**config.mk**
```make
export PLATFORM = asap7
export DESIGN_NAME = anabellek_hakem
export DESIGN_NICKNAME = d
export VERILOG_FILES = /design/src/rtl/anabellek_hakem.sv
export SDC_FILE = /design/constraint.sdc
export NUM_CORES = 1
export LEC_CHECK = 0
export ABC_AREA = 1
export BUFFER_PORTS_ARGS = -buffer_cell BUFx2_ASAP7_75t_R
export CAP_MARGIN = 20
export CORE_UTILIZATION = 45
export CORNER = WC
export CTS_BUF_LIST = BUFx4_ASAP7_75t_R BUFx8_ASAP7_75t_R
export DETAILED_ROUTE_END_ITERATION = 10
export PLACE_DENSITY = 0.73
export SETUP_SLACK_MARGIN = 5.0
export SLEW_MARGIN = 20
export SYNTH_ARGS = -nofsm -noshare
export SYNTH_HDL_FRONTEND = slang
export SYNTH_SLANG_ARGS = --single-unit
```
**constraint.sdc**
```tcl
# times in ps, capacitances in fF
create_clock -name clk_i -period 790 [get_ports clk_i]
set_clock_uncertainty 20 [all_clocks]
set_input_delay 39.5 -clock clk_i [delete_from_list [all_inputs] [get_ports clk_i]]
set_output_delay 39.5 -clock clk_i [all_outputs]
set_load 5 [all_outputs]
```
**src/rtl/anabellek_hakem.sv**
```systemverilog
// Two-requester (L1B instruction, L1V data) arbiter onto one iomem port with timeout.
// Define ANABELLEK_ROUND_ROBIN_EN for round-robin arbitration (default: fixed, L1V first).
module anabellek_hakem #(
    parameter int unsigned ZAMAN_ASIMI = 255
) (
    input  logic        clk_i,
    input  logic        rst_i,
    input  logic        l1b_valid_i,
    input  logic [18:2] l1b_addr_i,
    output logic        l1b_ready_o,
    output logic [31:0] l1b_rdata_o,
    input  logic        l1v_valid_i,
    input  logic [3:0]  l1v_wstrb_i,
    input  logic [18:2] l1v_addr_i,
    input  logic [31:0] l1v_wdata_i,
    output logic        l1v_ready_o,
    output logic [31:0] l1v_rdata_o,
    output logic        iomem_valid,
    input  logic        iomem_ready,
    output logic [3:0]  iomem_wstrb,
    output logic [31:0] iomem_addr,
    output logic [31:0] iomem_wdata,
    input  logic [31:0] iomem_rdata,
    output logic        hata_o
);

    typedef enum logic [1:0] {
        BOS,
        L1B_AKTIF,
        L1V_AKTIF,
        BITTI
    } durum_t;

    localparam logic [8:0] SINIR = 9'(ZAMAN_ASIMI);

    durum_t      durum_q, durum_d;
    logic        iomem_valid_q, iomem_valid_d;
    logic [18:2] addr_q, addr_d;
    logic [3:0]  wstrb_q, wstrb_d;
    logic [31:0] wdata_q, wdata_d;
    logic        l1b_ready_q, l1b_ready_d;
    logic        l1v_ready_q, l1v_ready_d;
    logic [31:0] l1b_rdata_q, l1b_rdata_d;
    logic [31:0] l1v_rdata_q, l1v_rdata_d;
    logic        hata_q, hata_d;
    logic [7:0]  sayac_q, sayac_d;
    logic        sec_l1v;
    logic        zaman_doldu;
    logic        bitis;
    logic [31:0] son_veri;

`ifdef ANABELLEK_ROUND_ROBIN_EN
    // ptr_q high: L1V holds priority on the next simultaneous request.
    logic ptr_q, ptr_d;

    assign sec_l1v = l1v_valid_i && (!l1b_valid_i || ptr_q);

    always_comb begin
        ptr_d = ptr_q;
        if (durum_q == BOS && (l1v_valid_i || l1b_valid_i)) begin
            ptr_d = !sec_l1v;
        end
    end

    always_ff @(posedge clk_i or posedge rst_i) begin
        if (rst_i) begin
            ptr_q <= 1'b1;
        end else begin
            ptr_q <= ptr_d;
        end
    end
`else
    assign sec_l1v = l1v_valid_i;
`endif

    assign zaman_doldu = ({1'b0, sayac_q} + 9'd1) == SINIR;
    assign bitis       = iomem_ready || zaman_doldu;
    assign son_veri    = iomem_ready ? iomem_rdata : 32'h0000_0000;

    always_comb begin
        durum_d       = durum_q;
        iomem_valid_d = iomem_valid_q;
        addr_d        = addr_q;
        wstrb_d       = wstrb_q;
        wdata_d       = wdata_q;
        l1b_ready_d   = 1'b0;
        l1v_ready_d   = 1'b0;
        l1b_rdata_d   = l1b_rdata_q;
        l1v_rdata_d   = l1v_rdata_q;
        hata_d        = 1'b0;
        sayac_d       = sayac_q;

        unique case (durum_q)
            BOS: begin
                if (l1v_valid_i || l1b_valid_i) begin
                    iomem_valid_d = 1'b1;
                    sayac_d       = 8'd0;
                    if (sec_l1v) begin
                        durum_d = L1V_AKTIF;
                        addr_d  = l1v_addr_i;
                        wstrb_d = l1v_wstrb_i;
                        wdata_d = l1v_wdata_i;
                    end else begin
                        durum_d = L1B_AKTIF;
                        addr_d  = l1b_addr_i;
                        wstrb_d = 4'b0000;
                        wdata_d = 32'h0000_0000;
                    end
                end
            end
            L1B_AKTIF, L1V_AKTIF: begin
                if (bitis) begin
                    iomem_valid_d = 1'b0;
                    durum_d       = BITTI;
                    // A real ready on the timeout edge wins and is not an error.
                    hata_d        = !iomem_ready;
                    if (durum_q == L1V_AKTIF) begin
                        l1v_ready_d = 1'b1;
                        l1v_rdata_d = son_veri;
                    end else begin
                        l1b_ready_d = 1'b1;
                        l1b_rdata_d = son_veri;
                    end
                end else begin
                    sayac_d = sayac_q + 8'd1;
                end
            end
            BITTI: begin
                durum_d = BOS;
            end
            default: begin
                durum_d       = BOS;
                iomem_valid_d = 1'b0;
            end
        endcase
    end

    always_ff @(posedge clk_i or posedge rst_i) begin
        if (rst_i) begin
            durum_q       <= BOS;
            iomem_valid_q <= 1'b0;
            addr_q        <= '0;
            wstrb_q       <= 4'b0000;
            wdata_q       <= 32'h0000_0000;
            l1b_ready_q   <= 1'b0;
            l1v_ready_q   <= 1'b0;
            l1b_rdata_q   <= 32'h0000_0000;
            l1v_rdata_q   <= 32'h0000_0000;
            hata_q        <= 1'b0;
            sayac_q       <= 8'd0;
        end else begin
            durum_q       <= durum_d;
            iomem_valid_q <= iomem_valid_d;
            addr_q        <= addr_d;
            wstrb_q       <= wstrb_d;
            wdata_q       <= wdata_d;
            l1b_ready_q   <= l1b_ready_d;
            l1v_ready_q   <= l1v_ready_d;
            l1b_rdata_q   <= l1b_rdata_d;
            l1v_rdata_q   <= l1v_rdata_d;
            hata_q        <= hata_d;
            sayac_q       <= sayac_d;
        end
    end

    assign iomem_valid = iomem_valid_q;
    assign iomem_addr  = {13'b0, addr_q, 2'b00};
    assign iomem_wstrb = wstrb_q;
    assign iomem_wdata = wdata_q;
    assign l1b_ready_o = l1b_ready_q;
    assign l1b_rdata_o = l1b_rdata_q;
    assign l1v_ready_o = l1v_ready_q;
    assign l1v_rdata_o = l1v_rdata_q;
    assign hata_o      = hata_q;

endmodule
```
# Yosys cells after proc, flatten, opt, wreduce, memory -nomap -nowiden
# Index checks and enable logic that the tools add are counted.
# word_totals
reg_bits	131
input_bits	107
# op_classes
eq_ne	7
muxes	22
bitwise_logic	1
addsub	2
reduce_logical	12
# ops
op	n
32-bit two-way mux	2
17-bit two-way mux	1
8-bit two-way mux	2
8-bit one-hot mux with 2 select lines	1
3-bit AND reduction	4
1-bit two-way mux	10
8-bit by 1-bit adder with 9-bit output, second input constant	1
9-bit by 8-bit equality test with 1-bit output, second input constant	1
8-bit by 1-bit adder with 8-bit output, second input constant	1
2-bit two-way mux	3
2-bit inequality test, second input constant	3
2-bit one-hot mux with 3 select lines	1
2-bit equality test, second input constant	2
4-bit two-way mux	1
2-bit AND reduction	2
2-bit by 1-bit equality test with 1-bit output, second input constant	1
2-bit logical NOT	1
1-bit logical OR	2
1-bit one-hot mux with 2 select lines	1
2-bit nonzero test	1
2-bit OR reduction	1
1-bit logical NOT	1
1-bit inverter	1

# Depth between registers and ports, before layout
# Gate-level depths: netlist of run 1.
# depth
ltp_word	5
ltp_mapped	10

# Worst setup path before layout of run 1
# Ideal clock, no wire load.
# synth_path
path_kind	reg-to-reg
startpoint	register sayac_q[0]
endpoint	register l1b_rdata_q[10], in the netlist l1b_rdata_o[10]
path_stages_with_launch	10
period_less_slack_ps	463.7
t_required_ps	731.5
setup_ps	38.5
t_arrival_ps	405.2
path_slack_ps	326.3
path_buffers	1
cell_sequence	DFFASRHQNx1 -> INVx1 -> NOR2x1 -> AND3x1 -> NAND3x1 -> INVx2 -> NAND2x2 -> AOI21x1 -> BUFx6f -> OAI21x1
# synth_between
elab_chain_len	4
# synth_rtl
item	line_no	source
start: declaration	46	logic [7:0] sayac_q, sayac_d;
start signal: assignment	162	sayac_q <= sayac_d;
8-bit by 1-bit adder with 9-bit output	76	assign zaman_doldu = ({1'b0, sayac_q} + 9'd1) == SINIR;
9-bit by 8-bit equality test with 1-bit output	76	
1-bit logical OR	77	assign bitis = iomem_ready || zaman_doldu;
3-bit AND reduction (no line)	n/a	
end signal: assignment	159	l1b_rdata_q <= l1b_rdata_d;
end: declaration	43	logic [31:0] l1b_rdata_q, l1b_rdata_d;
# No other way between the ends.
# A chain may end at the register's enable or synchronous reset.

# Final worst setup path of run 1
# layout_path
startpoint	register sayac_q[4]
endpoint	register l1v_ready_q, in the netlist l1v_ready_o
# layout_between
elab_chain_len	5
# layout_rtl
item	line_no	source
8-bit by 1-bit adder with 9-bit output	76	
9-bit by 8-bit equality test with 1-bit output	76	
1-bit logical OR	77	
1-bit two-way mux	112	if (bitis) begin
1-bit two-way mux	93	unique case (durum_q)
end signal: assignment	158	l1v_ready_q <= l1v_ready_d;
end: declaration	42	logic l1v_ready_q, l1v_ready_d;
# No other way between the ends.

==> impl_metrics.csv, run 1 <==
group,metric,value,unit
status,status,"complete, no violations",
timing,final-setup-viol-count,0,
min_path,min_path_type,"primary input to flop",
floorplan,rows,53,
place,place.port_buffers,227,
floorplan,die_area,275.8,sq um
synth,synthDistinctLibCells,23,
timing,rsz0062_at_grt,"false",
critical_path,cp_common_cell,"NOR2x2",
floorplan,core-area,208.6,sq um
timing,final.setup.tns,0,ps
global_routing,grt_overflow_total,0,
cts,clockBufferDepth,2,
pwr,p_leak,1377,nW
synth,synth_largest_area_cell,"DFFASRHQNx1",
place,dpl.hpwl,1533,microns
synth,synth.area.top_cells,"DFFASRHQNx1 52%, OAI21x1 9.2%, INVx1 7.9%",
synth,netlist_instances,708,
synth,syn_area_per_cell,0.1356,sq um
floorplan,die_y,16.61,microns
route,viasPerCell,5.910,
timing,finalHoldViolations,0,
timing,hold_ws,6.592,ps
pwr,power_density,6042,nW/um^2
layout,drive_gt1_share,40.64,%
cts,hold_buffers,198,
critical_path,cp_num_cells,7,
flow_run,maxCapViolations,0,
timing,fmax,1.736,GHz
min_path,min-delay-start,"l1v_wdata_i[26]",
synth,synthTopCellsByCount,"173 x INVx1, 131 x DFFASRHQNx1, 76 x OAI21x1, 72 x AO21x1, 64 x OR3x1",
timing,max_slew.worst_pin.slew,228.3,ps
critical_path,max_stage_delay,133,ps
critical_path,crit_arrival,620,ps
synth,yosysWarnings,1,
global_routing,grt_pass1_wl,3800,microns
layout,n_fill_cell,1050,
floorplan,dieWidth,16.61,microns
global_routing,grt_pass1_vias,7933,
floorplan,io_pins,243,
synth,synth_top_cell_area_share,51.71,%
timing,slew_violations,0,
timing,finalCriticalPeriod,576.2,ps
critical_path,regToRegStartpoint,"sayac_q[4]",
synth,ys_seq_area_share,51.71,%
pwr,irDropWorstVdd,2.073,mV
layout,nets,1376,
place,placedCellCount,1139,
critical_path,path_cells,"NOR2x2 -> NAND3x2 -> NOR2x2 -> XOR2x2 -> NAND2x2 -> AOI21x1 -> BUFx2",
critical_path,critPathBufInv,1,
place,gp_congestion,0.5381,
route,postRouteAntennaNets,0,
layout,instances_no_fill,1388,
cts,clkLatencyLatePin,114,ps
synth,ys_seq_elements,131,
cts,clockRootBuffer,"BUFx4",
cts,cts_setup_buffers,0,
critical_path,critPathRequiredTime,834,ps
synth,netlist_area,96.04,sq um
critical_path,r2r_cells,7,
critical_path,end_kind,"flop",
cts,cts_tree,"built",
synth,async_flop_share,100.0,%
critical_path,start_kind,"flop",
cts,path_clk_slew,26,ps
floorplan,start_util,46.03,%
timing,period_share,72.93,%
critical_path,cp_top_family,"simple AND/OR/NAND/NOR gates",
critical_path,crit_type,"flop to flop",
layout,diodes,0,
cts,cts_sinks,131,
route,wl_per_cell,1.716,microns
critical_path,path_max_fanout,13,
synth,synth_most_common_cell,"INVx1",
cts,h-tree-depth,4,
layout,synthToLayoutAreaGrowth,45.50,%
critical_path,crit_slowest_cell,"DFFASRHQNx1",
global_routing,grt_max_degree,89,
pwr,fin_total_pwr,0.8443,mW
route,vias,8203,
cts,cts_made_buffers,17,
min_path,min_path_cells,5,
global_routing,grt_use_total,10.40,%
route,drtPass1Iterations,4,
route,drt-initial-drc-count,201,
synth,ys.flop_type,"DFFASRHQNx1",
critical_path,crit_start,"sayac_q[4]",
route,drc_errors,0,
route,routed_wl,2382,microns
timing,slew_headroom,28.66,%
==> sequential cells by signal (all words and copies together) (netlist names) <==
register / count
addr_q: 17
durum_q: 2
hata_o: 1
iomem_valid: 1
iomem_wdata: 32
iomem_wstrb: 4
l1b_rdata_o: 32
l1b_ready_o: 1
l1v_rdata_o: 32
l1v_ready_o: 1
sayac_q: 8
==> layer usage <==
layer	wire length [microns]	global-route usage, %	share of wire, %	up-vias
M7	0	0	0	-
M6	0	0	0	0
M5	95	3.073	4.0	0
M4	309	5.599	13	119
M3	1153	20.16	48	593
M2	825	22.49	35	4339
M1	-	-	-	3152
==> stage by stage <==
stage	area, sq um	setup slack (ps)	util, %
4_1_cts	137.1	213.6	65.71
2_1_floorplan	102.3	107.7	-
5_1_grt	139.7	194.4	66.97
3_3_place_gp	118.3	225.2	56.70
6_report	139.7	213.8	66.97
3_5_place_dp	118.3	219.4	56.70
==> worst paths after layout <==
kind                                   end  slack, ps
max                            l1v_ready_o        214
min                        iomem_wdata[26]          7
max reg2reg                    l1v_ready_o        214
min reg2reg                l1b_rdata_o[13]         62
max in group asynchronous       sayac_q[1]        594
min in group asynchronous  iomem_wdata[26]         26
==> area by class of cell <==
cell class | count | area (sq um) | share of cell area [%]
clock buffers | 20 | 3.281 | 2.348
clock inverters | 12 | 1.006 | 0.7199
inverters | 175 | 7.771 | 5.561
multi-input cells | 345 | 34.09 | 24.39
flip-flops and latches | 131 | 49.66 | 35.54
well taps | 106 | 3.091 | 2.212
tie cells | 146 | 6.386 | 4.570
repair buffers | 453 | 34.45 | 24.66
==> where the power goes <==
part | internal, mW | switching [mW] | total, mW
logic | 0.156 | 0.273 | 0.430
registers | 0.239 | 0.0448 | 0.284
clock network | 0.0679 | 0.0615 | 0.129
==> worst register-to-register path: stages, from the launching register on <==
cell         delay (ps)
DFFASRHQNx1         133
NOR2x2               45
NAND3x2              48
NOR2x2               27
XOR2x2               64
NAND2x2              21
AOI21x1              66
BUFx2               100
==> cells by family (layout without fill, tap and decap cells) <==
family / count (synthesis) / in the layout / synth area share (%)
buffers and inverters: 230 / 660 / 12.71
and+or+nand+nor: 187 / 187 / 18.45
AOI/OAI and AO/OA: 157 / 157 / 16.88
DFF: 131 / 131 / 51.71
other: 2 / 146 / 0.09109
xor gates and xnor gates: 1 / 1 / 0.1670
==> cells in the final DEF (no fill, tap or decap), types with 3 or more instances in the layout <==
master | netlist | final
AO21x1 | 72 | 72
AND3x1 | 40 | 40
NOR2x1 | 33 | 33
INVx1 | 173 | 169
NAND3x1 | 10 | 10
TIEHIx1 | 1 | 131
AND2x2 | 20 | 20
OAI21x1 | 76 | 76
INVx5 | 0 | 3
NOR2x2 | 4 | 4
NAND2x1 | 12 | 12
TIELOx1 | 1 | 15
BUFx8 | 0 | 17
BUFx4 | 0 | 3
DFFASRHQNx1 | 131 | 131
BUFx10 | 0 | 4
AOI21x1 | 6 | 6
INVx2 | 2 | 7
INVx4 | 0 | 3
BUFx2 | 48 | 443
INVx3 | 0 | 4
OR3x1 | 64 | 64
Power figures use the tool's default switching activity.
==> run 2: changes to the inputs <==
clock period = 535 ps   (was 790 ps; I/O delays follow)
==> run 2 against run 1 <==
Utilization increased by 2.5 points. Final cell count rose by 5.5%. Die area unchanged. Critical endpoint is now addr_q[10].
==> impl_metrics.csv, run 2 (synthesis results as in run 1) <==
group,metric,value,unit
layout,nets,1453,
timing,finalHoldViolations,0,
route,dr_wl_m3,1273,microns
critical_path,crit_type,"flop to flop",
critical_path,rrSetupSlack,33,ps
pwr,power_density,8858,nW/um^2
floorplan,die_area,275.8,sq um
pwr,p_clk_share,15.2,%
cts,clockBufferDepth,2,
timing,rsz0062_at_grt,"false",
cts,path_clk_slew,25,ps
timing,final.setup.tns,0,ps
timing,finalCriticalPeriod,501.5,ps
timing,slew_violations,0,
floorplan,die_y,16.61,microns
global_routing,grt_use_total,10.82,%
global_routing,gr-usage-m2,23.18,%
timing,period_share,93.74,%
critical_path,crit_arrival,586,ps
pwr,irDropWorstVdd,2.600,mV
global_routing,grt_overflow_total,0,
pwr,pwr-share-comb,52.1,%
route,drtPass1Iterations,4,
pwr,p_sw,0.5804,mW
floorplan,io_pins,243,
flow_run,maxCapViolations,0,
cts,h-tree-depth,4,
cts,cts_sinks,131,
floorplan,rows,53,
global_routing,m4_usage,4.797,%
pwr,seq_power_share,32.7,%
layout,diodes,0,
cts,cts_resized,0,
place,place.port_buffers,227,
route,postRouteAntennaNets,0,
critical_path,path_max_fanout,42,
cts,clockRootBuffer,"BUFx4",
global_routing,grt_pass1_vias,8074,
pwr,internal-power,0.7017,mW
layout,mostFrequentLayoutCells,"520 x BUFx2, 169 x INVx1, 131 x DFFASRHQNx1, 131 x TIEHIx1, 76 x OAI21x1",
global_routing,grtUsagem3,21.57,%
timing,fmax,1.994,GHz
route,viasPerCell,5.999,
floorplan,core-area,208.6,sq um
critical_path,end_kind,"flop",
cts,clkLatencyLatePin,113,ps
status,status,"complete, no violations",
timing,final-setup-viol-count,0,
place,gp_congestion,0.5532,
place,dpl.hpwl,1550,microns
cts,cts_setup_buffers,0,
layout,final_common_cell,"BUFx2",
route,wl_per_cell,1.759,microns
route,m4_length,337,microns
pwr,fin_total_pwr,1.284,mW
route,drt-initial-drc-count,178,
timing,max_slew.worst_pin.slew,220.0,ps
floorplan,dieWidth,16.61,microns
critical_path,start_kind,"flop",
cts,cts_made_buffers,17,
floorplan,start_util,46.03,%
min_path,min_path_type,"primary input to flop",
layout,drive_gt1_share,44.00,%
pwr,p_leak,1468,nW
critical_path,critPathRequiredTime,619,ps
global_routing,grt_pass1_wl,3937,microns
route,drc_errors,0,
global_routing,grt_max_degree,67,
timing,slew_headroom,31.26,%
cts,cts_tree,"built",
route,wl_m2,853,microns
global_routing,busiest_layer,"M2",
route,vias,8789,
pwr,sw_frac_of_total,45.22,%
layout,synthToLayoutAreaGrowth,50.87,%
route,routed_wl,2577,microns
-- run 2: worst max-delay path, cell delays in order, from the launching register on --
cell         delay, ps
DFFASRHQNx1        107
AND2x2              72
INVx1               26
NOR2x1              26
BUFx3              112
NOR2x1              42
AO21x1              42
BUFx2               32
-- run 2: cell type report --
class,count,area (sq um)
Fill cell,1033,63.74
Sequential cell,131,49.66
Timing Repair Buffer,530,39.13
Multi-Input combinational cell,345,34.09
Inverter,175,7.786
Tie cell,146,6.386
Tap cell,106,3.091
Clock buffer,18,3.076
Clock inverter,14,1.677
-- run 2: power by group through the flow --
stage / clock (mW) / sequential, mW / combinational (mW)
after floorplan: 0 / 0.413 / 0.468
after global placement: 0 / 0.422 / 0.605
after detailed placement: 0 / 0.423 / 0.611
after CTS: 0.197 / 0.419 / 0.649
after global routing: 0.204 / 0.425 / 0.696
final: 0.195 / 0.420 / 0.669
-- run 2: timing repair --
item                                    CTS  global route
endpoints found under the setup margin    0             0
hold endpoints to repair                194            13
hold buffers                            239            42
-- run 2: metal layers --
layer | share of wire (%) | vias up
M7 | 0 | -
M6 | 0 | 0
M5 | 4.4 | 2
M4 | 13 | 132
M3 | 49 | 723
M2 | 33 | 4626
M1 | - | 3306
-- run 2: worst paths after layout --
kind                                      start         endpoint  depth (start not counted)
worst min-delay path                iomem_ready           hata_o                          6
max in group asynchronous                 rst_i   l1v_rdata_o[7]                          6
worst min register to register  l1v_rdata_o[23]  l1v_rdata_o[23]                          1
min in group asynchronous                 rst_i  iomem_wdata[16]                          5
worst max register to register       durum_q[0]       addr_q[10]                          7
worst max-delay path                 durum_q[0]       addr_q[10]                          7
-- run 2: metrics by stage --
stage	setup WS (ps)	hold slack, ps	cells	util, %	area [sq um]
6_report	33.47	4.192	1465	69.45	144.9
5_1_grt	15.56	0.8354	1465	69.45	144.9
4_1_cts	36.04	-54.46	1423	67.98	141.8
3_5_place_dp	39.11	61.86	1152	57.35	119.7
3_3_place_gp	45.69	61.04	1150	57.18	119.3
2_1_floorplan	71.30	32.51	852	-	102.4
==> run 3: changes to the inputs <==
CORE_UTILIZATION = 36   (was 45)
PLACE_DENSITY = 0.61   (was 0.73)
clock period = 540 ps   (was 535 ps; I/O delays follow)
==> run 3 against run 2 <==
Setup slack lost 1.6 ps. Combinational power shrank 2%. Via count shrank 5.1%. Critical path type unchanged.
==> impl_metrics.csv, run 3 (synthesis results as in run 1) <==
group,metric,value,unit
critical_path,regToRegStartpoint,"sayac_q[0]",
timing,final-setup-viol-count,0,
route,viasPerCell,5.650,
timing,rsz0062_at_grt,"false",
cts,clkLatencyLatePin,115,ps
cts,cts_made_buffers,17,
timing,slew_violations,0,
critical_path,r2r_cells,10,
route,drc_errors,0,
route,dr_wl_m3,1103,microns
timing,fmax,1.968,GHz
timing,slew_headroom,30.95,%
timing,final.setup.worst_slack,31.91,ps
layout,seq_area,49.66,sq um
global_routing,grt_max_degree,55,
layout,instances_no_fill,1477,
cts,cts_setup_buffers,0,
critical_path,crit_arrival,570,ps
min_path,min_path_type,"primary input to asynchronous set/reset pin",
layout,mostFrequentLayoutCells,"518 x BUFx2, 169 x INVx1, 131 x DFFASRHQNx1, 131 x TIEHIx1, 76 x OAI21x1",
cts,h-tree-depth,4,
layout,n_fill_cell,1411,
timing,period_share,94.09,%
global_routing,grt_pass1_wl,3794,microns
place,placedCellCount,1162,
critical_path,r2r-end,"l1v_rdata_o[24]",
cts,cts_sinks,131,
global_routing,grt_use_total,8.522,%
critical_path,crit_slowest_cell,"DFFASRHQNx1",
route,wl_m2,893,microns
pwr,p_leak,1463,nW
timing,finalCriticalPeriod,508.1,ps
layout,final_common_cell,"BUFx2",
floorplan,rows,60,
layout,nets,1451,
floorplan,start_util,36.47,%
pwr,power_density,8715,nW/um^2
route,postRouteAntennaNets,0,
global_routing,grt_overflow_total,0,
layout,final_util,54.98,%
cts,clockRootBuffer,"BUFx4",
route,drt-initial-drc-count,187,
layout,synthToLayoutAreaGrowth,50.74,%
flow_run,maxCapViolations,0,
route,wl_per_cell,1.607,microns
critical_path,rrSetupSlack,32,ps
floorplan,die_area,336.1,sq um
global_routing,grt_pass1_vias,7921,
critical_path,path_max_fanout,33,
cts,cts_resized,0,
route,routed_wl,2373,microns
place,placed_cell_area,119.6,sq um
timing,hold_ws,8.206,ps
critical_path,max_stage_delay,116,ps
cts,path_clk_slew,26,ps
timing,finalHoldViolations,0,
floorplan,core-area,263.3,sq um
cts,cts_tree,"built",
layout,fin_area,144.8,sq um
critical_path,critPathBufInv,4,
cts,clockBufferDepth,2,
status,status,"complete, no violations",
critical_path,start_kind,"flop",
critical_path,cp_top_family,"buffers and inverters",
layout,diodes,0,
timing,max_slew.worst_pin.slew,221.0,ps
cts,hold_buffers,240,
critical_path,cp_num_cells,10,
floorplan,die_y,18.33,microns
place,gp_congestion,0.5320,
critical_path,critPathRequiredTime,602,ps
floorplan,dieWidth,18.33,microns
floorplan,io_pins,243,
route,m4_length,292,microns
place,place.port_buffers,227,
pwr,irDropWorstVdd,4.733,mV
route,vias,8345,
critical_path,crit_type,"flop to flop",
place,dp_slack,55.78,ps
pwr,fin_total_pwr,1.262,mW
layout,drive_gt1_share,43.92,%
layout,multi_input_area,34.09,sq um
critical_path,end_kind,"flop",
timing,final.setup.tns,0,ps
route,drtPass1Iterations,4,
critical_path,path_cells,"INVx1 -> NOR2x1 -> AND3x1 -> NAND3x1 -> INVx2 -> NAND2x2 -> AOI21x1 -> BUFx6f -> OAI21x1 -> BUFx2",
place,dpl.hpwl,1586,microns
## run 3: layout make-up
cell class                 instances  area share, %
tap                              120          2.417
clock buffer                      18          2.075
timing repair buffer             528          26.83
clock inverter                    14          1.037
sequential                       131          34.30
tie                              146          4.411
inverter                         175          5.378
multi-input combinational        345          23.55
## run 3: routing by layer
metal / part of all wire, % / GRT usage, % / up-vias
M1: - / - / 3303
M2: 38 / 18.78 / 4421
M3: 46 / 16.17 / 511
M4: 12 / 4.687 / 110
M5: 3.5 / 2.539 / 0
M6: 0 / 0 / 0
M7: 0 / 0 / -
## run 3: worst register-to-register path: cells and delay by family, from the launching register on
family | cells | stage delay, ps
buffers and inverters | 4 | 169
and+or+nand+nor | 4 | 123
DFF | 1 | 116
AOI/OAI and AO/OA | 2 | 49
## run 3: report_power, final
group | leakage [nW] | switching [mW] | total, mW | internal, mW
sequential | 291 | 0.0644 | 0.415 | 0.350
combinational | 1090 | 0.405 | 0.656 | 0.250
clock | 77.4 | 0.0962 | 0.191 | 0.0950
## run 3: worst max path at each step
stage | from | to | slack [ps]
3_5_place_dp | sayac_q[0] | sayac_q[4] | 56
6_report | sayac_q[0] | l1v_rdata_o[24] | 32
4_1_cts | sayac_q[0] | l1v_rdata_o[24] | 30
3_3_place_gp | sayac_q[0] | l1v_rdata_o[3] | 62
2_1_floorplan | sayac_q[0] | l1b_rdata_o[10] | 76
5_1_grt | sayac_q[0] | l1v_rdata_o[24] | 8
